The PDK used here is IHP SG13G2 with a modified .lib file: the timing, capacitance and power values were changed, while the .lef, .gds and wire RC files are unchanged. All results below are for the modified .lib, and differ from what the original PDK gives.

## src/rtl/iscas_cascade_timer_if.sv

```systemverilog
// Control/status bundle for iscas_cascade_timer: G0/G1/G2 controls in, channel values and flags out.
// The master side drives the controls; the slave side is the timer itself.
interface iscas_cascade_timer_if #(
  parameter int CH    = 3,
  parameter int CNT_W = 4
);
  logic                  G0;
  logic                  G1;
  logic                  G2;
  logic [CH*CNT_W-1:0]   cnt_o;
  logic [CH-1:0]         tc_o;
  logic                  done;
  logic                  ovf;
  logic                  busy;

  modport master (output G0, G1, G2, input cnt_o, tc_o, done, ovf, busy);
  modport slave  (input G0, G1, G2, output cnt_o, tc_o, done, ovf, busy);
endinterface

```

## src/rtl/iscas_cascade_timer.sv

```systemverilog
// Cascaded CH x CNT_W up/down counter/timer with pause/resume FSM, terminal-count pulses,
// sticky full-chain overflow and a fixed cool-down after every full-chain wrap.
module iscas_cascade_timer #(
  parameter int          CH       = 3,
  parameter int          CNT_W    = 4,
  parameter int unsigned TC_VAL   = (1 << CNT_W) - 1,
  parameter int          HOLD_CYC = 2
) (
  input  logic                  blif_clk_net,
  input  logic                  blif_reset_net,
  iscas_cascade_timer_if.slave  bus
);

  typedef enum logic [1:0] {IDLE, RUN, PAUSE, COOL} state_t;

  localparam logic [CNT_W-1:0] END_UP   = CNT_W'(TC_VAL);
  localparam logic [3:0]       COOL_LST = 4'(HOLD_CYC - 1);

  state_t           state;
  logic [3:0]       cool_cnt;
  logic [CNT_W-1:0] cnt_q [CH];
  logic [CNT_W-1:0] cnt_d [CH];
  logic [CH-1:0]    wrap;
  logic [CH-1:0]    tc_q;
  logic             done_q;
  logic             ovf_q;
  logic             step;

  assign step = (state == RUN) && bus.G1;

  // Ripple the step through the chain: a channel advances only when every lower channel sits at
  // its end value, so the carry into channel k+1 is exactly "channel k wrapped".
  // NOTE: every variable written here gets a value on every path first, so no latch is inferred.
  always_comb begin : chain
    logic carry;
    logic at_end;
    carry = step;
    for (int k = 0; k < CH; k++) begin
      at_end   = bus.G2 ? (cnt_q[k] == '0) : (cnt_q[k] == END_UP);
      wrap[k]  = carry && at_end;
      cnt_d[k] = cnt_q[k];
      if (carry) begin
        if (at_end) cnt_d[k] = bus.G2 ? END_UP : '0;
        else        cnt_d[k] = bus.G2 ? cnt_q[k] - CNT_W'(1) : cnt_q[k] + CNT_W'(1);
      end
      carry = wrap[k];
    end
  end

  // NOTE: reset is sampled synchronously, so it stays out of the sensitivity list; state updates
  // use non-blocking assignments so every register sees pre-edge values of its neighbours.
  always_ff @(posedge blif_clk_net) begin
    if (blif_reset_net || bus.G0) begin
      state    <= IDLE;
      cool_cnt <= '0;
      tc_q     <= '0;
      done_q   <= 1'b0;
      ovf_q    <= 1'b0;
      for (int k = 0; k < CH; k++) cnt_q[k] <= '0;
    end else begin
      for (int k = 0; k < CH; k++) cnt_q[k] <= cnt_d[k];
      tc_q   <= wrap;
      done_q <= wrap[CH-1];
      if (wrap[CH-1]) ovf_q <= 1'b1;

      unique case (state)
        IDLE:  if (bus.G1) state <= RUN;
        RUN: begin
          if (!bus.G1) begin
            state <= PAUSE;
          end else if (wrap[CH-1]) begin
            state    <= COOL;
            cool_cnt <= '0;
          end
        end
        PAUSE: if (bus.G1) state <= RUN;
        COOL: begin
          // Leave on the HOLD_CYC-th edge after the wrap edge.
          if (cool_cnt == COOL_LST) begin
            state    <= bus.G1 ? RUN : IDLE;
            cool_cnt <= '0;
          end else begin
            cool_cnt <= cool_cnt + 4'd1;
          end
        end
        default: state <= IDLE;
      endcase
    end
  end

  always_comb begin
    bus.cnt_o = '0;
    for (int k = 0; k < CH; k++) bus.cnt_o[k*CNT_W +: CNT_W] = cnt_q[k];
  end

  assign bus.tc_o = tc_q;
  assign bus.done = done_q;
  assign bus.ovf  = ovf_q;
  assign bus.busy = (state != IDLE);

endmodule

```

## src/flat_wrapper.sv

```systemverilog
// flat-port wrapper written by rule: the top's interface ports become plain ports
module iscas_cascade_timer_flat 
#(
  parameter int          CH       = 3,
  parameter int          CNT_W    = 4,
  parameter int unsigned TC_VAL   = (1 << CNT_W) - 1,
  parameter int          HOLD_CYC = 2
)
  (blif_clk_net, blif_reset_net, bus_G0, bus_G1, bus_G2, bus_cnt_o, bus_tc_o, bus_done, bus_ovf, bus_busy);
  iscas_cascade_timer_if #(.CH(CH), .CNT_W(CNT_W)) bus_i ();
  input  logic blif_clk_net;
  input  logic blif_reset_net;
  input wire logic [$bits(bus_i.G0)-1:0] bus_G0;
  input wire logic [$bits(bus_i.G1)-1:0] bus_G1;
  input wire logic [$bits(bus_i.G2)-1:0] bus_G2;
  output wire logic [$bits(bus_i.cnt_o)-1:0] bus_cnt_o;
  output wire logic [$bits(bus_i.tc_o)-1:0] bus_tc_o;
  output wire logic [$bits(bus_i.done)-1:0] bus_done;
  output wire logic [$bits(bus_i.ovf)-1:0] bus_ovf;
  output wire logic [$bits(bus_i.busy)-1:0] bus_busy;
  assign bus_i.G0 = bus_G0;
  assign bus_i.G1 = bus_G1;
  assign bus_i.G2 = bus_G2;
  assign bus_cnt_o = bus_i.cnt_o;
  assign bus_tc_o = bus_i.tc_o;
  assign bus_done = bus_i.done;
  assign bus_ovf = bus_i.ovf;
  assign bus_busy = bus_i.busy;
  iscas_cascade_timer #(.CH(CH), .CNT_W(CNT_W), .TC_VAL(TC_VAL), .HOLD_CYC(HOLD_CYC)) u_core (.blif_clk_net(blif_clk_net), .blif_reset_net(blif_reset_net), .bus(bus_i));
endmodule
```

## config.mk

```make
export PLATFORM = ihp-sg13g2
export DESIGN_NAME = iscas_cascade_timer_flat
export DESIGN_NICKNAME = d
export VERILOG_FILES = /design/src/rtl/iscas_cascade_timer_if.sv /design/src/rtl/iscas_cascade_timer.sv /design/src/flat_wrapper.sv
export SDC_FILE = /design/constraint.sdc
export NUM_CORES = 1
export LEC_CHECK = 0
export CORE_AREA = 20 20 83 86
export CTS_BUF_LIST = sg13g2_buf_8
export DETAILED_ROUTE_END_ITERATION = 6
export DIE_AREA = 0 0 103 106
export DONT_BUFFER_PORTS = 1
export GPL_ROUTABILITY_DRIVEN = 0
export HOLD_SLACK_MARGIN = 0.06
export LIB_FILES = /design/modified/sg13g2_stdcell_typ_1p20V_25C.lib
export PLACE_DENSITY = 0.74
export SYNTH_ARGS = -nofsm -noshare
export SYNTH_HDL_FRONTEND = slang
export SYNTH_SLANG_ARGS = --single-unit
```

## constraint.sdc

```tcl
create_clock -name blif_clk_net -period 2.24 [get_ports blif_clk_net]
set_input_delay 0.336 -clock blif_clk_net [delete_from_list [all_inputs] [get_ports blif_clk_net]]
set_output_delay 0.336 -clock blif_clk_net [all_outputs]
set_load 0.05 [all_outputs]
```

## ihp-sg13g2_excerpts/config.mk

```make
# From ihp-sg13g2/config.mk (excerpt)
# The design's config.mk overrides what is set with ?=.
export DONT_USE_CELLS += \
sg13g2_lgcp_1 \
sg13g2_sighold \
sg13g2_slgcp_1 \
sg13g2_dfrbp_2
export IO_PLACER_V ?= Metal2
export IO_PLACER_H ?= Metal3
export MIN_ROUTING_LAYER    ?= Metal2
export MAX_ROUTING_LAYER    ?= Metal5
```

## ihp-sg13g2_excerpts/tech.lef

```lef
# From ihp-sg13g2/lef/sg13g2_tech.lef (excerpt)
LAYER Metal2
  TYPE ROUTING ;
  DIRECTION VERTICAL ;
  PITCH 0.48 ;
  WIDTH 0.20 ;
END Metal2
LAYER Metal3
  TYPE ROUTING ;
  DIRECTION HORIZONTAL ;
  PITCH 0.42 ;
  WIDTH 0.20 ;
END Metal3
LAYER Metal4
  TYPE ROUTING ;
  DIRECTION VERTICAL ;
  PITCH 0.48 ;
  WIDTH 0.20 ;
END Metal4
LAYER Metal5
  TYPE ROUTING ;
  DIRECTION HORIZONTAL ;
  PITCH 0.42 ;
  WIDTH 0.20 ;
END Metal5
# From ihp-sg13g2/lef/sg13g2_stdcell.lef (excerpt)
SITE CoreSite
  CLASS CORE ;
  SIZE 0.48 BY 3.78 ;
END CoreSite
```

## ihp-sg13g2_excerpts/setRC.tcl

```tcl
# From ihp-sg13g2/setRC.tcl (excerpt)
# Resistance in kohm and capacitance in pF, per um of wire. Final timing uses extracted values instead.
set_layer_rc -layer Metal2 -resistance 2.53519E-03 -capacitance 1.69121E-04
set_layer_rc -layer Metal3 -resistance 1.54329E-03 -capacitance 1.82832E-04
set_layer_rc -layer Metal4 -resistance 6.31424E-04 -capacitance 1.66454E-04
set_layer_rc -layer Metal5 -resistance 6.84051E-04 -capacitance 8.57431E-05
set_wire_rc -signal -resistance 2.07259E-03 -capacitance 1.73072E-04
set_wire_rc -clock -resistance 2.48603E-03 -capacitance 1.44812E-04
```

## ihp-sg13g2_excerpts/modified/cells.lib

```liberty
/* modified .lib (not the original values) */
/* Excerpt of the modified library that the flow read. Cells: for some kinds of gate, the type with
   the most instances after synthesis of run 1. Some cells of the worst setup path after synthesis
   of run 1 are included. Delay tables are given for some arcs of that path, cut to the rows and
   columns near its slews and loads. Where several tables fit an arc's edges, the slowest sets its
   delay; tables that set no delay on this path are left out. Further tables are examples, with
   their first few index points only. Everything else is left out. */
/* /design/modified/sg13g2_stdcell_typ_1p20V_25C.lib (modified) */
library (sg13g2_stdcell_typ_1p20V_25C) {
  delay_model : table_lookup;
  capacitive_load_unit (1,pf);
  leakage_power_unit : "1pW";
  time_unit : "1ns";
  voltage_unit : "1V";
  nom_voltage : 1.2;
  power_lut_template (POWER_7x7ds1) {
    variable_1 : input_transition_time;
    variable_2 : total_output_net_capacitance;
  }
  lu_table_template (TIMING_DELAY_7x7ds1) {
    variable_1 : input_net_transition;
    variable_2 : total_output_net_capacitance;
  }
  power_lut_template (passive_POWER_7x1ds1) {
    variable_1 : input_transition_time;
  }
  cell (sg13g2_a21oi_1) {
    area : 9.072;
    cell_leakage_power : 194.611;
    pin (Y) {
      direction : "output";
      function : "!((A1*A2)+B1)";
      max_capacitance : 0.3;
    }
    pin (A1) {
      direction : "input";
      capacitance : 0.00415921;
    }
    pin (A2) {
      direction : "input";
      capacitance : 0.0042083;
    }
    pin (B1) {
      direction : "input";
      capacitance : 0.00397204;
    }
  }
  cell (sg13g2_a221oi_1) {
    area : 14.5152;
    pin (Y) {
      direction : "output";
      function : "!((A1*A2)+(B1*B2)+C1)";
      max_capacitance : 0.3;
      timing () {
        related_pin : "A2";
        timing_sense : negative_unate;
        timing_type : combinational;
        when : "(A1 * B1 * !B2 * !C1)";
        cell_rise (TIMING_DELAY_7x7ds1) {
          index_1 ("0.0186, 0.0966, 0.174");
          index_2 ("0.0234, 0.039");
          values ( \
            "0.203699, 0.291526", \
            "0.223874, 0.311834", \
            "0.238862, 0.326962" \
          );
        }
      }
    }
    pin (A1) {
      direction : "input";
      capacitance : 0.00409384;
    }
    pin (A2) {
      direction : "input";
      capacitance : 0.00414341;
    }
    pin (B1) {
      direction : "input";
      capacitance : 0.00403585;
    }
    pin (B2) {
      direction : "input";
      capacitance : 0.00416841;
    }
    pin (C1) {
      direction : "input";
      capacitance : 0.00394114;
    }
  }
  cell (sg13g2_and2_1) {
    area : 9.072;
    cell_leakage_power : 172.013;
    pin (X) {
      direction : "output";
      function : "(A*B)";
      max_capacitance : 0.3;
      timing () {
        related_pin : "A";
        timing_sense : positive_unate;
        timing_type : combinational;
        cell_rise (TIMING_DELAY_7x7ds1) {
          index_1 ("0.0186, 0.0966, 0.174");
          index_2 ("0.001, 0.0234, 0.039");
          values ( \
            "0.0364636, 0.0742951, 0.0983318", \
            "0.054168, 0.0925348, 0.11653", \
            "0.065786, 0.104607, 0.128726" \
          );
        }
      }
    }
    pin (A) {
      direction : "input";
      capacitance : 0.00244086;
    }
    pin (B) {
      direction : "input";
      capacitance : 0.00243468;
    }
  }
  cell (sg13g2_buf_1) {
    area : 7.2576;
    cell_leakage_power : 125.761;
    pin (X) {
      direction : "output";
      function : "A";
      max_capacitance : 0.3;
    }
    pin (A) {
      direction : "input";
      capacitance : 0.00242183;
    }
  }
  cell (sg13g2_buf_2) {
    area : 9.072;
    pin (X) {
      direction : "output";
      function : "A";
      max_capacitance : 0.6;
      timing () {
        related_pin : "A";
        timing_sense : positive_unate;
        timing_type : combinational;
        cell_fall (TIMING_DELAY_7x7ds1) {
          index_1 ("0.0186, 0.0966");
          index_2 ("0.001, 0.0468");
          values ( \
            "0.0512801, 0.102957", \
            "0.0817561, 0.134525" \
          );
        }
      }
    }
    pin (A) {
      direction : "input";
      capacitance : 0.00280261;
    }
  }
  cell (sg13g2_dfrbpq_1) {
    area : 48.9888;
    cell_leakage_power : 862.772;
    pin (Q) {
      direction : "output";
      function : "IQ";
      max_capacitance : 0.3;
      timing () {
        related_pin : "CLK";
        timing_sense : non_unate;
        timing_type : rising_edge;
        cell_rise (TIMING_DELAY_7x7ds1) {
          index_1 ("0.0186, 0.0966, 0.174");
          index_2 ("0.001, 0.0234");
          values ( \
            "0.115671, 0.163951", \
            "0.143473, 0.192179", \
            "0.162468, 0.211085" \
          );
        }
      }
    }
    pin (CLK) {
      direction : "input";
      capacitance : 0.00312974;
      internal_power () {
        rise_power (passive_POWER_7x1ds1) {
          index_1 ("0.0186, 0.0966");
          values ( \
            "0.0143608, 0.0138587" \
          );
        }
      }
    }
    pin (D) {
      direction : "input";
      capacitance : 0.00160417;
    }
    pin (RESET_B) {
      direction : "input";
      capacitance : 0.00574793;
    }
    ff (IQ,IQN) {
      clear : "RESET_B'";
      clocked_on : "CLK";
      next_state : "D";
    }
  }
  cell (sg13g2_inv_1) {
    area : 5.4432;
    cell_leakage_power : 66.1534;
    pin (Y) {
      direction : "output";
      function : "!(A)";
      max_capacitance : 0.3;
      timing () {
        related_pin : "A";
        timing_sense : negative_unate;
        timing_type : combinational;
        cell_rise (TIMING_DELAY_7x7ds1) {
          index_1 ("0.0186, 0.0966, 0.174");
          index_2 ("0.001, 0.0234, 0.039");
          values ( \
            "0.0127501, 0.0526361, 0.0794449", \
            "0.0246967, 0.078975, 0.106852", \
            "0.0306648, 0.0998386, 0.130967" \
          );
        }
      }
    }
    pin (A) {
      direction : "input";
      capacitance : 0.00324022;
    }
  }
  cell (sg13g2_nand3_1) {
    area : 9.072;
    cell_leakage_power : 122.931;
    pin (Y) {
      direction : "output";
      function : "!(A*B*C)";
      max_capacitance : 0.3;
    }
    pin (A) {
      direction : "input";
      capacitance : 0.00273578;
    }
    pin (B) {
      direction : "input";
      capacitance : 0.00285902;
    }
    pin (C) {
      direction : "input";
      capacitance : 0.00283021;
    }
  }
  cell (sg13g2_nand3b_1) {
    area : 12.7008;
    pin (Y) {
      direction : "output";
      function : "!(!A_N*B*C)";
      max_capacitance : 0.3;
      timing () {
        related_pin : "C";
        timing_sense : negative_unate;
        timing_type : combinational;
        cell_fall (TIMING_DELAY_7x7ds1) {
          index_1 ("0.0186, 0.0966");
          index_2 ("0.001, 0.0234");
          values ( \
            "0.0397549, 0.129565", \
            "0.0562463, 0.149788" \
          );
        }
      }
    }
    pin (A_N) {
      direction : "input";
      capacitance : 0.00211143;
    }
    pin (B) {
      direction : "input";
      capacitance : 0.00282444;
    }
    pin (C) {
      direction : "input";
      capacitance : 0.00284035;
    }
  }
  cell (sg13g2_nor2_1) {
    area : 7.2576;
    cell_leakage_power : 100.337;
    pin (Y) {
      direction : "output";
      function : "!(A+B)";
      max_capacitance : 0.3;
      internal_power () {
        related_pin : "B";
        rise_power (POWER_7x7ds1) {
          index_1 ("0.0186, 0.0966");
          index_2 ("0.001, 0.0234");
          values ( \
            "0.00148145, 0.00175854", \
            "0.00142613, 0.00159055" \
          );
        }
      }
    }
    pin (A) {
      direction : "input";
      capacitance : 0.00294946;
    }
    pin (B) {
      direction : "input";
      capacitance : 0.00283149;
    }
  }
  cell (sg13g2_nor2b_2) {
    area : 12.7008;
    pin (Y) {
      direction : "output";
      function : "!(A+!B_N)";
      max_capacitance : 0.6;
      timing () {
        related_pin : "B_N";
        timing_sense : positive_unate;
        timing_type : combinational;
        cell_rise (TIMING_DELAY_7x7ds1) {
          index_1 ("0.0186, 0.0966");
          index_2 ("0.001, 0.0468, 0.078");
          values ( \
            "0.0659881, 0.179745, 0.255175", \
            "0.0979306, 0.211787, 0.287456" \
          );
        }
      }
    }
    pin (A) {
      direction : "input";
      capacitance : 0.0055015;
    }
    pin (B_N) {
      direction : "input";
      capacitance : 0.00260006;
    }
  }
  cell (sg13g2_o21ai_1) {
    area : 9.072;
    cell_leakage_power : 117.775;
    pin (Y) {
      direction : "output";
      function : "!((A1+A2)*B1)";
      max_capacitance : 0.3;
      timing () {
        related_pin : "A1";
        timing_sense : negative_unate;
        timing_type : combinational;
        cell_rise (TIMING_DELAY_7x7ds1) {
          index_1 ("0.0186, 0.0966, 0.174");
          index_2 ("0.001, 0.0234, 0.039");
          values ( \
            "0.0608258, 0.203501, 0.301195", \
            "0.086767, 0.232989, 0.330942", \
            "0.103634, 0.258226, 0.356537" \
          );
        }
      }
    }
    pin (A1) {
      direction : "input";
      capacitance : 0.00455159;
    }
    pin (A2) {
      direction : "input";
      capacitance : 0.00450981;
    }
    pin (B1) {
      direction : "input";
      capacitance : 0.004333;
    }
  }
  cell (sg13g2_or2_1) {
    area : 9.072;
    cell_leakage_power : 102.257;
    pin (X) {
      direction : "output";
      function : "(A+B)";
      max_capacitance : 0.3;
      timing () {
        related_pin : "A";
        timing_sense : positive_unate;
        timing_type : combinational;
        cell_rise (TIMING_DELAY_7x7ds1) {
          index_1 ("0.0186, 0.0966, 0.174");
          index_2 ("0.001, 0.0234, 0.039");
          values ( \
            "0.047348, 0.102766, 0.13925", \
            "0.0785655, 0.134424, 0.170952", \
            "0.0986975, 0.155286, 0.19178" \
          );
        }
      }
    }
    pin (A) {
      direction : "input";
      capacitance : 0.00328344;
    }
    pin (B) {
      direction : "input";
      capacitance : 0.00305517;
    }
  }
  cell (sg13g2_tiehi) {
    area : 7.2576;
    cell_leakage_power : 64.4534;
    pin (L_HI) {
      direction : "output";
      function : "1";
    }
  }
  cell (sg13g2_xnor2_1) {
    area : 14.5152;
    cell_leakage_power : 208.401;
    pin (Y) {
      direction : "output";
      function : "!(A^B)";
      max_capacitance : 0.3;
      timing () {
        related_pin : "B";
        timing_sense : positive_unate;
        timing_type : combinational;
        when : "A";
        cell_rise (TIMING_DELAY_7x7ds1) {
          index_1 ("0.0966, 0.174, 0.3294");
          index_2 ("0.001, 0.0234");
          values ( \
            "0.0822714, 0.138303", \
            "0.0997768, 0.156541", \
            "0.124503, 0.183315" \
          );
        }
      }
      internal_power () {
        related_pin : "B";
        rise_power (POWER_7x7ds1) {
          index_1 ("0.0186, 0.0966");
          index_2 ("0.001, 0.0234, 0.039");
          values ( \
            "0.00922741, 0.00918906, 0.00897971", \
            "0.00883627, 0.00901914, 0.0089747" \
          );
        }
      }
    }
    pin (A) {
      direction : "input";
      capacitance : 0.00719589;
    }
    pin (B) {
      direction : "input";
      capacitance : 0.00651304;
    }
  }
}
```

(results with the modified .lib)
Word-level counts from Yosys, hierarchy flattened. Memory sizes are Yosys's and may differ from the RTL's. Index checks and enable logic that the tools add are counted.

Bits in registers: 11. Memory bits (writable): 12. Memories: 1. Latch bits: 0. Output and inout port bits: 18. Memory bits (read-only): 0.

Memories: u_core.cnt_q (words 3, width 4, rd ports 3, clocked after Yosys merged registers in 0, wr ports 3, line iscas_cascade_timer.sv:21) `logic [CNT_W-1:0] cnt_q [CH];`.

$lt $le $gt $ge: 0. Bitwise operators: 3. Add/sub/neg operators: 7. Multiply operators: 0. Shifts and indexed selects: 0. Multiplexer cells: 29. Equal/unequal tests: 12. Reduce and logical (&&, ||, !) cells: 14. Div/mod/pow operators: 0.

Operator list (number): $mux 4 (16); $add 4x1->4 const B (4); $eq 4x4->1 const B (3); $logic_not 4->1 (3); $sub 4x1->4 const B (3); $mux 2 (4); $pmux 4 s2 (1); $mux 1 (7); $ne 2x1->1 const B (3); $pmux 2 s3 (1); $reduce_and 3->1 (2); $eq 2x2->1 const B (2); $eq 4x1->1 const B (1); $logic_and 1x1->1 (4); $reduce_bool 2->1 (2); $ne 3x2->1 const B (1); $or 1x1->1 (3); $eq 2x1->1 const B (1); $logic_not 2->1 (1); $ne 2x2->1 const B (1); $reduce_or 2->1 (1); $logic_or 1x1->1 (1).

Longest topological paths before layout. Gate-level depths: netlist of run 1. An unclocked memory read counts as a cell.

Word-level depth: 9. Depth in mapped cells: 6.

Worst setup path after synthesis of run 1. Ideal clock, no wire load.

Path type: input to register. Start: input port bus_G2. End: memory u_core.cnt_q[2][0], in the netlist u_core.cnt_q[0][8]. Buffers on the path: 1. Data arrival time: 0.940 ns. Setup time: 0.088 ns. Path slack: 1.212 ns. Data required time: 2.152 ns. Cell stages on the path: 6. Path through: nor2b_2 -> nand3b_1 -> buf_2 -> a221oi_1 -> xnor2_1 -> nor2_1.

RTL lines: start, declared (line flat_wrapper.sv:15) `input wire logic [$bits(bus_i.G2)-1:0] bus_G2;`; end, declared (line iscas_cascade_timer.sv:21).

Cells and area after synthesis of run 1, for the excerpt's cell types.
Instances and area: dfrbpq_1 (number 22, area 1077.8 um2); nor2_1 (number 16, area 116.1 um2); nand3_1 (number 11, area 99.8 um2); o21ai_1 (number 10, area 90.7 um2); xnor2_1 (number 9, area 130.6 um2); a21oi_1 (number 8, area 72.6 um2); inv_1 (number 6, area 32.7 um2); and2_1 (number 5, area 45.4 um2); a221oi_1 (number 4, area 58.1 um2); nor2b_2 (number 4, area 50.8 um2); or2_1 (number 4, area 36.3 um2); buf_1 (number 4, area 29.0 um2); nand3b_1 (number 3, area 38.1 um2); buf_2 (number 1, area 9.1 um2); tiehi (number 1, area 7.3 um2); other types (13) (number 38, area 406.4 um2); total (number 146, area 2300.6 um2).

Worst setup path after synthesis of run 1, arc by arc. Ideal clock, no wire load.

Path type: input to register. Input arrival: 0.3360 ns.

Arcs: nor2b_2 (timing arc B_N->Y, edge in and out rise->rise, input slew 0.0000 ns, output load 0.0059 pF, arc delay 0.0705 ns, output arrival 0.4065 ns); nand3b_1 (timing arc C->Y, edge in and out rise->fall, input slew 0.0541 ns, output load 0.0028 pF, arc delay 0.0544 ns, output arrival 0.4610 ns); buf_2 (timing arc A->X, edge in and out fall->fall, input slew 0.0365 ns, output load 0.0232 pF, arc delay 0.0834 ns, output arrival 0.5444 ns); a221oi_1 (timing arc A2->Y, edge in and out fall->rise, input slew 0.0405 ns, output load 0.0291 pF, arc delay 0.2416 ns, output arrival 0.7860 ns); xnor2_1 (timing arc B->Y, edge in and out rise->rise, input slew 0.2722 ns, output load 0.0029 pF, arc delay 0.1203 ns, output arrival 0.9063 ns); nor2_1 (timing arc B->Y, edge in and out rise->fall, input slew 0.0783 ns, output load 0.0016 pF, arc delay 0.0337 ns, output arrival 0.9400 ns).

Data arrival time: 0.9400 ns. Data required time: 2.1516 ns. Path slack: 1.2116 ns.

(results with the modified .lib)
==> results of run 1 <==
[through the flow]
stage | hold slack (ns) | instance area (sq um) | instances | utilization (%) | total power [mW]
after global placement | 0.2372 | 2384 | 164 | 63.17 | 0.7367
after detailed placement | 0.2382 | 2384 | 164 | 63.17 | 0.7375
after floorplan | 0.2255 | 2453 | 167 | - | 0.7374
final | 0.2441 | 2513 | 171 | 66.59 | 0.9933
after global routing | 0.2590 | 2513 | 171 | 66.59 | 1.017
after CTS | 0.2462 | 2513 | 171 | 66.59 | 1.000
[cells by family after synthesis]
family	after synthesis	synth area share, %
AOI/OAI and AO/OA	27	12.22
xor gates and xnor gates	11	6.940
buffers and inverters	13	5.678
DFF	22	46.85
other	1	0.3155
and+or+nand+nor	72	28.00
[layout make-up]
cell class                      instances  area (sq um)  share of cell area, %
Clock buffer                            5         117.9                  4.693
Tie cell                               22         159.7                  6.354
Clock inverter                          2         10.89                 0.4332
Inverter                                6         32.66                  1.300
Sequential cell                        22          1078                  42.89
Multi-Input combinational cell        110          1085                  43.18
Timing Repair Buffer                    4         29.03                  1.155
[placed cells by master, fill, tap and decap left out]
cell type	Yosys	layout
dfrbpq_1	22	22
tiehi	1	22
nor2_1	16	16
nand3_1	11	11
nand2_1	10	10
o21ai_1	10	10
xnor2_1	9	9
inv_1	6	8
a21oi_1	8	8
nand2b_1	8	8
and2_1	5	5
buf_8	0	5
or2_1	4	4
nor2b_2	4	4
a221oi_1	4	4
buf_1	4	4
nand4_1	3	3
nand3b_1	3	3
a21o_1	3	3
nor3_1	3	3
nor2b_1	2	2
a22oi_1	2	2
xor2_1	2	2
nor2_2	1	1
nand2_2	1	1
or3_1	1	1
[synth_stat cells (all sizes together) (4+ instances only)]
cell type	count	area share (%)
buf	7	4.3
nor2b	6	3.0
xnor2	9	5.7
and2	5	2.0
inv	6	1.4
nor2	17	5.5
or2	4	1.6
a21oi	8	3.2
nand3	11	4.3
nand2b	8	3.2
dfrbpq	22	47
o21ai	10	3.9
a221oi	4	2.5
nand2	11	3.6
[registers in the layout (all words and copies together) (netlist names)]
| signal | cells |
|---|---|
| u_core.cool_cnt | 4 |
| u_core.bus.ovf | 1 |
| u_core.cnt_q | 12 |
| u_core.bus.tc_o | 3 |
| u_core.state | 2 |
[worst reg2reg max path, delay by kind of cell, from the launching register on]
family / cells / stage delay (ns)
xor gates and xnor gates: 1 / 0.13
AOI/OAI and AO/OA: 1 / 0.34
and+or+nand+nor: 3 / 0.40
DFF: 1 / 0.27
[report_power, final]
group          total [mW]  internal, mW  switching (mW)
clock network       0.261         0.155           0.106
logic              0.0318        0.0108          0.0210
registers           0.701         0.696         0.00423
total               0.993         0.862           0.131
[worst paths after layout]
kind,to,slack (ns)
min reg2reg,u_core.cnt_q[0][4],0.24
min,u_core.cnt_q[0][4],0.24
max reg2reg,u_core.cnt_q[0][8],1.02
max,u_core.cnt_q[0][8],1.02
[layer usage]
| layer | global-route usage (%) | vias up | wire length, um |
|---|---|---|---|
| Metal5 | 0 | - | 0 |
| Metal1 | - | 540 | - |
| Metal4 | 0 | 0 | 26 |
| Metal3 | 7.044 | 8 | 1474 |
| Metal2 | 13.79 | 428 | 2014 |
==> results.md, run 1 <==
- Avg Inst Size Synth: 15.76 sq um
- Maximum root-to-sink buffer count: 2
- Launching point of the worst reg2reg path: u_core.cnt_q[0][2]
- Clock Skew: 0.003479 ns
- Length in cells of the worst reg-to-reg path: 5
- Initial core utilization: 60.96%
- Clk Latency, worst-skew pair: 0.12 ns
- Clock sink count: 22
- Mean routed wirelength per cell: 20.56 um
- Max-cap viol count: 0
- Post-cts hold buffer count: 0
- Routed vias/inst: 5.708
- Worst Hold Launch: u_core.cnt_q[0][4]
- Number of H-tree levels: 2
- Via count of the first global-routing pass: 968
- Filler Cell Count: 194
- Fraction of layout cells with a size suffix above 1: 6.433%
- Main flop type after synthesis: dfrbpq_1
- Count of cell instances traversed by the critical path: 5
- Crit path buf inv count: 0
- Critical Path Max Stage Delay: 0.34 ns
- Pins over their fanout limit: 0
- Number of resized instances in the post-cts repair step: 0
- Kind of critical path: reg -> reg
- CP Data Required Time: 2.27 ns
- Worst-case vdd ir drop: 4.646 mV
- Crit path time final: 1.221 ns
- CTS clk-pin slew, worst paths: 0.02 ns
- Worst Hold Class: reg -> reg
- Critical Path Source Type: register
- Cells after synthesis: 146
- Total setup violations reported at the end of the flow: 0
- Leakage Power: 106.5 nW
- Antenna violations before repair: 0
- Area enclosed by the die boundary: 0.01092 sq mm
- Cells traversed along the worst timing path: nor2b_2, nand4_1, a221oi_1, xnor2_1, nor2_1
- Violation count after the first detailed-route iteration: 45
- Arrival time of the worst setup path: 1.25 ns
- Routed vias: 976
- Post-route setup TNS: 0 ns
- Pwr dens: 395.3 mW/mm^2
- Critical path launch point: u_core.cnt_q[0][2]
- Critical path fanouts, max: 8
- Fin nets: 176
- Post-synth cell types: 28
- Outcome: finished, final reports clean
- Final worst path period share: 54.50%
- Worst Max-Slew Pin Slew: 0.3489 ns
- TritonCTS clock tree: done
- Post-CTS Setup Inserts: 0
- Standard cell with the maximum stage delay on the critical path: a221oi_1
- Family with the most delay on the worst path: simple AND/OR/NAND/NOR gates
- Sequential area share after synthesis: 46.85%
- Remaining DRCs: 0
- Relative slew slack: 86.09%
- Final antenna diode count: 0
- Boundary Pins: 23
- Worst hold path depth: 2
- Number of input and output port buffers inserted: 0
- Category of the worst setup path capture point: register
- Overflow left after global routing: 0
- RSZ-0062 raised after global routing: no
- Chip height: 106 um
- Number of pins exceeding their max-slew limit in the final report: 0
- Horizontal die dimension: 103 um
- Yosys reg bits: 22
- Yosys synthesis warning count: 2
- First-pass GRT wire length: 5868 um
- Number of nets with antenna violations after detailed routing: 0
- Pin count of the biggest net entering global routing: 13
- P&R area growth vs syn: 9.227%
- Worst slack after detailed placement: 0.9902 ns
- Tap cells: 0
- Post-route setup slack: 1.019 ns
- Core outline area: 0.003774 sq mm
- Number of optimization iterations in the first detailed-route pass: 4
- Root Buffer: buf_8
- Combined area of all synthesized cells: 0.002301 sq mm
- Overall routing resource usage: 4.951%
- Row count: 16
- Detail Placement HPWL: 2773 um
- CTS buffer count: 5
- Final hold violations: 0
- Total Routed Length: 3516 um
- Fmax: 0.8191 GHz
Power figures use the tool's default switching activity.
==> run 2, diff against run 1 <==
--- a/config.mk
+++ b/config.mk
@@ -5,15 +5,16 @@
 export SDC_FILE = /design/constraint.sdc
 export NUM_CORES = 1
 export LEC_CHECK = 0
-export CORE_AREA = 20 20 83 86
+export ABC_AREA = 1
+export CORE_MARGIN = 20
+export CORE_UTILIZATION = 57
 export CTS_BUF_LIST = sg13g2_buf_8
 export DETAILED_ROUTE_END_ITERATION = 6
-export DIE_AREA = 0 0 103 106
 export DONT_BUFFER_PORTS = 1
 export GPL_ROUTABILITY_DRIVEN = 0
 export HOLD_SLACK_MARGIN = 0.06
 export LIB_FILES = /design/modified/sg13g2_stdcell_typ_1p20V_25C.lib
-export PLACE_DENSITY = 0.74
+export PLACE_DENSITY = 0.75
 export SYNTH_ARGS = -nofsm -noshare
 export SYNTH_HDL_FRONTEND = slang
 export SYNTH_SLANG_ARGS = --single-unit
==> constraint.sdc (replaced) <==
create_clock -name blif_clk_net -period 1.12 [get_ports blif_clk_net]
set_input_delay 0.168 -clock blif_clk_net [delete_from_list [all_inputs] [get_ports blif_clk_net]]
set_output_delay 0.168 -clock blif_clk_net [all_outputs]
set_load 0.05 [all_outputs]
(results with the modified .lib)
==> run 2 against run 1 <==
Compared with the run above:
- core utilization grew 1.1 points
- first-iteration DRC count up 120%
- routed wire length up 13%
- count of clock-buffer cells in the layout is the same
- maximum frequency rose by 43%
- synthesized area up 3.3%
- register-to-register slack worse by 0.75 ns
- sequential share of layout area down 2.0 points
- flip-flop and latch count did not move
- worst setup slack got worse by 0.75 ns
- sequential power up 100%
- largest cell class is now sequential cells
==> results.md, run 2 <==
- Outcome: finished, final reports clean (unchanged)
- Category of the worst setup path capture point: register (unchanged)
- Yosys reg bits: 22 (unchanged)
- Worst-case vdd ir drop: 5.813 mV (was 4.646 mV)
- Length in cells of the worst reg-to-reg path: 9 (was 5)
- Design internal power: 1.728 mW (was 862.2 uW)
- Leakage Power: 108.6 nW (was 106.5 nW)
- Post-synth cell types: 25 (was 28)
- Number of H-tree levels: 2 (unchanged)
- Mean routed wirelength per cell: 19.46 um (was 20.56 um)
- Switching Fraction: 13.63% (was 13.19%)
- Switching power: 272.8 uW (was 131.0 uW)
- Simple-gate share of the synthesized area: 27.94% (was 28.00%)
- Overall routing resource usage: 5.645% (was 4.951%)
- Root Buffer: buf_8 (unchanged)
- Remaining DRCs: 0 (unchanged)
- Final cell utilization of the core: 67.68% (was 66.59%)
- Detailed-routed wire length on Metal3: 1721 um (was 1474 um)
- Synthesized-area fraction occupied by xor and xnor cells: 2.443% (was 6.940%)
- Max-cap viol count: 0 (unchanged)
- Combined area of all synthesized cells: 0.002377 sq mm (was 0.002301 sq mm)
- Total setup violations reported at the end of the flow: 0 (unchanged)
- Routed vias: 1147 (was 976)
- Kind of critical path: reg -> reg (unchanged)
- Highest-count cells in the layout ignoring fill and taps: nand2_1, inv_1, dfrbpq_1, tiehi, nand3_1 (was dfrbpq_1, tiehi, nor2_1)
- Clock Skew: 0.003127 ns (was 0.003479 ns)
- Final std cells w/o fill: 204 (was 171)
- Dominant combinational cell family by area after synthesis: simple AND/OR/NAND/NOR gates (unchanged)
- Overflow left after global routing: 0 (unchanged)
- CTS buffer count: 5 (unchanged)
- Cells after synthesis: 169 (was 146)
- Number of flip-flops in the largest register: 12 (unchanged)
- Fraction of synthesized cell area taken by the top area cell type: 45.34% (was 46.85%)
- Clk Latency, worst-skew pair: 0.12 ns (about the same)
- Crit path time final: 0.8550 ns (was 1.221 ns)
- Post-route setup TNS: 0 ns (unchanged)
- Most common cell after layout, fill and taps aside: nand2_1
- Post-CTS Setup Inserts: 0 (unchanged)
- Cell types with the largest area share after synthesis: dfrbpq_1, nand2_1, nand3_1 (was dfrbpq_1, xnor2_1, nor2_1)
- Pin count of the biggest net entering global routing: 10 (was 13)
- Sequential area share after synthesis: 45.34% (was 46.85%)
- Violation count after the first detailed-route iteration: 99 (was 45)
- Post-cts hold buffer count: 0 (unchanged)
- Arrival time of the worst setup path: 0.89 ns (was 1.25 ns)
- Portion of total power attributed to combinational logic: 3.9% (was 3.2%)
- Clock sink count: 22 (unchanged)
- Horizontal die dimension: 104.6 um (was 103 um)
- Standard cell with the maximum stage delay on the critical path: dfrbpq_1 (was a221oi_1)
- Relative slew slack: 87.78% (was 86.09%)
- Number of pins exceeding their max-slew limit in the final report: 0 (unchanged)
- Worst Hold Class: in -> reg (was reg -> reg)
- TritonCTS clock tree: done (unchanged)
- Register containing the most flip-flops in the final layout: u_core.cnt_q (unchanged)
- Tap cells: 0 (unchanged)
- Pins over their fanout limit: 0 (unchanged)
- Number of resized instances in the post-cts repair step: 0 (unchanged)
- Fmax: 1.170 GHz (was 0.8191 GHz)
- Cell with the most instances after synthesis: nand2_1 (was dfrbpq_1)
- Area enclosed by the die boundary: 0.01094 sq mm (was 0.01092 sq mm)
- Initial core utilization: 61.10% (was 60.96%)
- Register share of total power: 70.0% (was 70.5%)
- Cell accounting for the most synthesized area: dfrbpq_1 (unchanged)
- Via count of the first global-routing pass: 1156 (was 968)
- Ranking of synthesized cells by instance count: nand2_1, inv_1, dfrbpq_1 (was dfrbpq_1, nor2_1, nand3_1)
- Boundary Pins: 23 (unchanged)
- CTS clk-pin slew, worst paths: 0.02 ns (about the same)
- Worst hold path depth: 2 (unchanged)
- Final worst path period share: 76.34% (was 54.50%)
- Wire length on Metal4: 124 um (was 26 um)
- Final hold violations: 0 (unchanged)
- Routed vias/inst: 5.623 (was 5.708)
- Core outline area: 0.003890 sq mm (was 0.003774 sq mm)
- Total Routed Length: 3969 um (was 3516 um)
- Row count: 16 (unchanged)
- Clock network fraction of design power: 26.1% (was 26.3%)
- Final antenna diode count: 0 (unchanged)
- First-pass GRT wire length: 6775 um (was 5868 um)
- Worst slack on hold paths: 0.1365 ns (was 0.2441 ns)
- Critical path fanouts, max: 4 (was 8)
- RSZ-0062 raised after global routing: no (unchanged)
- Top routing layer in use: Metal4 (unchanged)
- Filler Cell Count: 198 (was 194)
- Avg Inst Size Synth: 14.06 sq um (was 15.76 sq um)
- Inst Count DP: 197 (was 164)
- Number of optimization iterations in the first detailed-route pass: 4 (unchanged)
- Detail Placement HPWL: 3131 um (was 2773 um)
- Cells traversed along the worst timing path: nand2_1, nor2_1, nand3_1, nand2_1, nand2_2, inv_2, nand3_1, nand2b_1, and2_1 (was nor2b_2, nand4_1, a221oi_1, xnor2_1, nor2_1)
- Routed length on Metal2: 2123 um (was 2014 um)
- P&R area growth vs syn: 10.76% (was 9.227%)
- Antenna violations before repair: 0 (unchanged)
- CP Data Required Time: 1.16 ns (was 2.27 ns)
- Compound-Gate Fraction of Synth Area: 12.98% (was 12.22%)
- Worst slack after detailed placement: 0.2713 ns (was 0.9902 ns)
- Multiplexer area fraction after synthesis: 0% (unchanged)
- Worst Max-Slew Pin Slew: 0.3064 ns (was 0.3489 ns)
- Fraction of layout cells with a size suffix above 1: 5.392% (was 6.433%)
- Chip height: 104.6 um (was 106 um)
- Critical Path Max Stage Delay: 0.25 ns (was 0.34 ns)
- Maximum root-to-sink buffer count: 2 (unchanged)
- Critical Path Source Type: register (unchanged)
- Fin nets: 209 (was 176)
- Yosys synthesis warning count: 2 (unchanged)
- Number of nets with antenna violations after detailed routing: 0 (unchanged)
- Number of input and output port buffers inserted: 0 (unchanged)
- Main flop type after synthesis: dfrbpq_1 (unchanged)
- Post-route setup slack: 0.2650 ns (was 1.019 ns)
- Pwr dens: 759.9 mW/mm^2 (was 395.3 mW/mm^2)
-- run 2: final timing paths --
| kind | startpoint | endpoint | slack, ns |
|---|---|---|---|
| worst max-delay path | u_core.cnt_q[0][5] | u_core.cnt_q[0][9] | 0.26 |
| worst min register to register | u_core.state[1] | u_core.state[1] | 0.21 |
| worst max register to register | u_core.cnt_q[0][5] | u_core.cnt_q[0][9] | 0.26 |
| worst min-delay path | bus_G1 | u_core.state[0] | 0.14 |
-- run 2: power by group through the flow --
| stage | registers [mW] | clock network (mW) | logic (mW) |
|---|---|---|---|
| final | 1.40 | 0.521 | 0.0788 |
| after global routing | 1.40 | 0.563 | 0.0886 |
| after CTS | 1.40 | 0.534 | 0.0777 |
| after detailed placement | 1.41 | 0 | 0.0772 |
| after global placement | 1.41 | 0 | 0.0753 |
| after floorplan | 1.41 | 0 | 0.0769 |
-- run 2: metal layers --
| metal | track usage (%) | vias up |
|---|---|---|
| Metal1 | - | 610 |
| Metal2 | 15.14 | 505 |
| Metal3 | 8.339 | 32 |
| Metal4 | 0.04545 | 0 |
| Metal5 | 0 | - |
-- run 2: logic make-up after synthesis --
| family | count (synthesis) |
|---|---|
| simple gates | 80 |
| compound gates | 32 |
| buf+inv | 30 |
| flops | 22 |
| xor+xnor | 4 |
| other cells | 1 |
-- run 2: through the flow --
step | total power, mW | instance area [sq um]
after detailed placement | 1.488 | 2504
final | 2.000 | 2633
after global placement | 1.486 | 2504
after floorplan | 1.491 | 2529
after global routing | 2.051 | 2633
after CTS | 2.012 | 2633
-- run 2: final cells by class --
type / instances / area, sq um / share of cell area [%]
Clock buffer: 5 / 117.9 / 4.480
Tie cell: 22 / 159.7 / 6.065
Multi-Input combinational cell: 116 / 1031 / 39.15
Inverter: 26 / 156.0 / 5.927
Clock inverter: 2 / 10.89 / 0.4135
Sequential cell: 22 / 1078 / 40.94
Timing Repair Buffer: 11 / 79.83 / 3.032
-- run 2: critical path: cells and delay by family, from the launching register on --
family,cells,cell delay [ns]
buffers and inverters,1,0.03
flip-flops,1,0.25
AND/OR/NAND/NOR,8,0.49
==> run 3, diff against run 2 <==
--- a/config.mk
+++ b/config.mk
@@ -7,14 +7,14 @@
 export LEC_CHECK = 0
 export ABC_AREA = 1
 export CORE_MARGIN = 20
-export CORE_UTILIZATION = 57
+export CORE_UTILIZATION = 60
 export CTS_BUF_LIST = sg13g2_buf_8
 export DETAILED_ROUTE_END_ITERATION = 6
 export DONT_BUFFER_PORTS = 1
 export GPL_ROUTABILITY_DRIVEN = 0
 export HOLD_SLACK_MARGIN = 0.06
 export LIB_FILES = /design/modified/sg13g2_stdcell_typ_1p20V_25C.lib
-export PLACE_DENSITY = 0.75
+export PLACE_DENSITY = 0.76
 export SYNTH_ARGS = -nofsm -noshare
 export SYNTH_HDL_FRONTEND = slang
 export SYNTH_SLANG_ARGS = --single-unit
==> constraint.sdc (replaced) <==
create_clock -name blif_clk_net -period 0.83 [get_ports blif_clk_net]
set_input_delay 0.1245 -clock blif_clk_net [delete_from_list [all_inputs] [get_ports blif_clk_net]]
set_output_delay 0.1245 -clock blif_clk_net [all_outputs]
set_load 0.05 [all_outputs]
(results with the modified .lib)
==> run 3 against run 2 <==
Compared with the run above:
- clock power increased by 36%
- worst setup slack got worse by 0.19 ns
- flip-flop and latch count unchanged
- cell area increased by 1.8%
- critical endpoint unchanged
- critical path type unchanged
- routed wire length increased by 7.4%
- clock skew about the same
- count of clock-buffer cells in the layout unchanged
- global-route usage increased by 0.47 points
- via count increased by 3.7%
- sequential share of layout area decreased by 0.65 points
- register-to-register slack got worse by 0.19 ns
==> results.md, run 3 (same netlist as run 2, synthesis figures left out) <==
- Outcome: finished, final reports clean (unchanged)
- Fraction of layout cells with a size suffix above 1: 6.190% (was 5.392%)
- Design internal power: 2.333 mW (was 1.728 mW)
- Switching power: 375.3 uW (was 272.8 uW)
- Horizontal die dimension: 102.9 um (was 104.6 um)
- Number of pins exceeding their max-slew limit in the final report: 0 (unchanged)
- Final antenna diode count: 0 (unchanged)
- Final worst path period share: 91.47% (was 76.34%)
- Kind of critical path: reg -> reg (unchanged)
- Register containing the most flip-flops in the final layout: u_core.cnt_q (unchanged)
- Total power draw: 2.708 mW (was 2.000 mW)
- Post-CTS Setup Inserts: 0 (unchanged)
- Pin count of the biggest net entering global routing: 10 (unchanged)
- Number of H-tree levels: 2 (unchanged)
- Most common cell after layout, fill and taps aside: nand2_1 (unchanged)
- Mean routed wirelength per cell: 20.29 um (was 19.46 um)
- Antenna violations before repair: 0 (unchanged)
- Tap cells: 0 (unchanged)
- Portion of total power attributed to combinational logic: 4.2% (was 3.9%)
- CTS buffer count: 5 (unchanged)
- Post-route setup TNS: 0 ns (unchanged)
- Fin nets: 215 (was 209)
- Category of the worst setup path capture point: register (unchanged)
- Worst Max-Slew Pin Slew: 0.3104 ns (was 0.3064 ns)
- Core outline area: 0.003538 sq mm (was 0.003890 sq mm)
- Final hold violations: 0 (unchanged)
- Overflow left after global routing: 0 (unchanged)
- Relative slew slack: 87.62% (was 87.78%)
- Clock sink count: 22 (unchanged)
- Detail Placement HPWL: 3448 um (was 3131 um)
- First-pass GRT wire length: 7178 um (was 6775 um)
- CTS clk-pin slew, worst paths: 0.02 ns (about the same)
- Clock Skew: 0.002723 ns (was 0.003127 ns)
- Highest-count cells in the layout ignoring fill and taps: nand2_1, inv_1, tiehi (was nand2_1, inv_1, dfrbpq_1, tiehi, nand3_1)
- Violation count after the first detailed-route iteration: 84 (was 99)
- Switching Fraction: 13.86% (was 13.63%)
- Boundary Pins: 23 (unchanged)
- Area enclosed by the die boundary: 0.01060 sq mm (was 0.01094 sq mm)
- Maximum root-to-sink buffer count: 2 (unchanged)
- Clk Latency, worst-skew pair: 0.12 ns (about the same)
- Max-cap viol count: 0 (unchanged)
- Arrival time of the worst setup path: 0.80 ns (was 0.89 ns)
- Worst-case vdd ir drop: 9.236 mV (was 5.813 mV)
- Number of flip-flops in the largest register: 12 (unchanged)
- CP Data Required Time: 0.87 ns (was 1.16 ns)
- Number of optimization iterations in the first detailed-route pass: 4 (unchanged)
- Row count: 15 (was 16)
- Clock network fraction of design power: 26.1% (about the same)
- Root Buffer: buf_8 (unchanged)
- Routed vias/inst: 5.662 (was 5.623)
- Overall routing resource usage: 6.118% (was 5.645%)
- Pins over their fanout limit: 0 (unchanged)
- Crit path time final: 0.7592 ns (was 0.8550 ns)
- Initial core utilization: 67.18% (was 61.10%)
- Number of input and output port buffers inserted: 0 (unchanged)
- Pwr dens: 1011 mW/mm^2 (was 759.9 mW/mm^2)
- Register share of total power: 69.7% (was 70.0%)
- Fmax: 1.317 GHz (was 1.170 GHz)
- P&R area growth vs syn: 12.75% (was 10.76%)
- Total Routed Length: 4261 um (was 3969 um)
- Critical Path Source Type: register (unchanged)
- TritonCTS clock tree: done (unchanged)
- Chip height: 102.9 um (was 104.6 um)
- Routed vias: 1189 (was 1147)
- Remaining DRCs: 0 (unchanged)
- Leakage Power: 79.72 nW (was 108.6 nW)
- RSZ-0062 raised after global routing: no (unchanged)
- Number of nets with antenna violations after detailed routing: 0 (unchanged)
- Worst Hold Class: in -> reg (unchanged)
- Critical path fanouts, max: 4 (unchanged)
- Via count of the first global-routing pass: 1190 (was 1156)
- Total setup violations reported at the end of the flow: 0 (unchanged)
-- run 3: worst max-delay path: stages (launching register included) --
cell and delay, ns:
dfrbpq_1 0.16, nand2_1 0.06, nor2_1 0.09, nand3_1 0.06, nand2_1 0.05, nand2_2 0.06
inv_2 0.03, nand3_1 0.06, nand2b_1 0.06, and2_1 0.04
-- run 3: power by group through the flow --
stage / clock network (mW) / registers (mW) / logic [mW]
floorplan: 0 / 1.91 / 0.104
global placement: 0 / 1.90 / 0.106
detailed placement: 0 / 1.90 / 0.109
CTS: 0.723 / 1.89 / 0.110
global route: 0.762 / 1.89 / 0.125
finish: 0.707 / 1.89 / 0.113
-- run 3: what timing repair did --
item | CTS | global route
resized for setup | 0 | 2
hold buffers | 0 | 0
endpoints found under the setup margin | 0 | 3
-- run 3: area by class of cell --
cell class / count / area, sq um
flip-flops and latches: 22 / 1080
multi-input cells: 116 / 1031
fillers: 171 / 858.2
tie cells: 22 / 159.7
inverters: 26 / 156.0
repair buffers: 17 / 125.2
clock buffers: 5 / 117.9
clock inverters: 2 / 10.89
-- run 3: metal layers --
metal	part of all wire (%)	GRT usage (%)	vias up	routed length, um
Metal1	-	-	617	-
Metal5	0	0	-	0
Metal3	42	9.397	34	1791
Metal2	54	15.91	538	2296
Metal4	4.1	0	0	173
-- run 3: worst paths after layout --
path | startpoint | endpoint | slack [ns] | depth (start not counted)
max | u_core.cnt_q[0][5] | u_core.cnt_q[0][9] | 0.07 | 9
min | bus_G1 | u_core.state[0] | 0.1 | 2
max reg2reg | u_core.cnt_q[0][5] | u_core.cnt_q[0][9] | 0.07 | 9
min reg2reg | u_core.state[1] | u_core.state[1] | 0.21 | 2
-- run 3: through the flow --
stage / cell area (sq um) / hold WS, ns / utilization (%) / instances / worst slack (ns)
finish: 2680 / 0.09585 / 75.74 / 210 / 0.07081
global route: 2680 / 0.08941 / 75.74 / 210 / 0.006647
floorplan: 2529 / 0.1928 / - / 190 / 0.02609
CTS: 2676 / 0.09023 / 75.64 / 210 / 0.05805
detailed placement: 2547 / 0.2050 / 72.00 / 203 / 0.06196
global placement: 2547 / 0.1995 / 72.00 / 203 / 0.09462
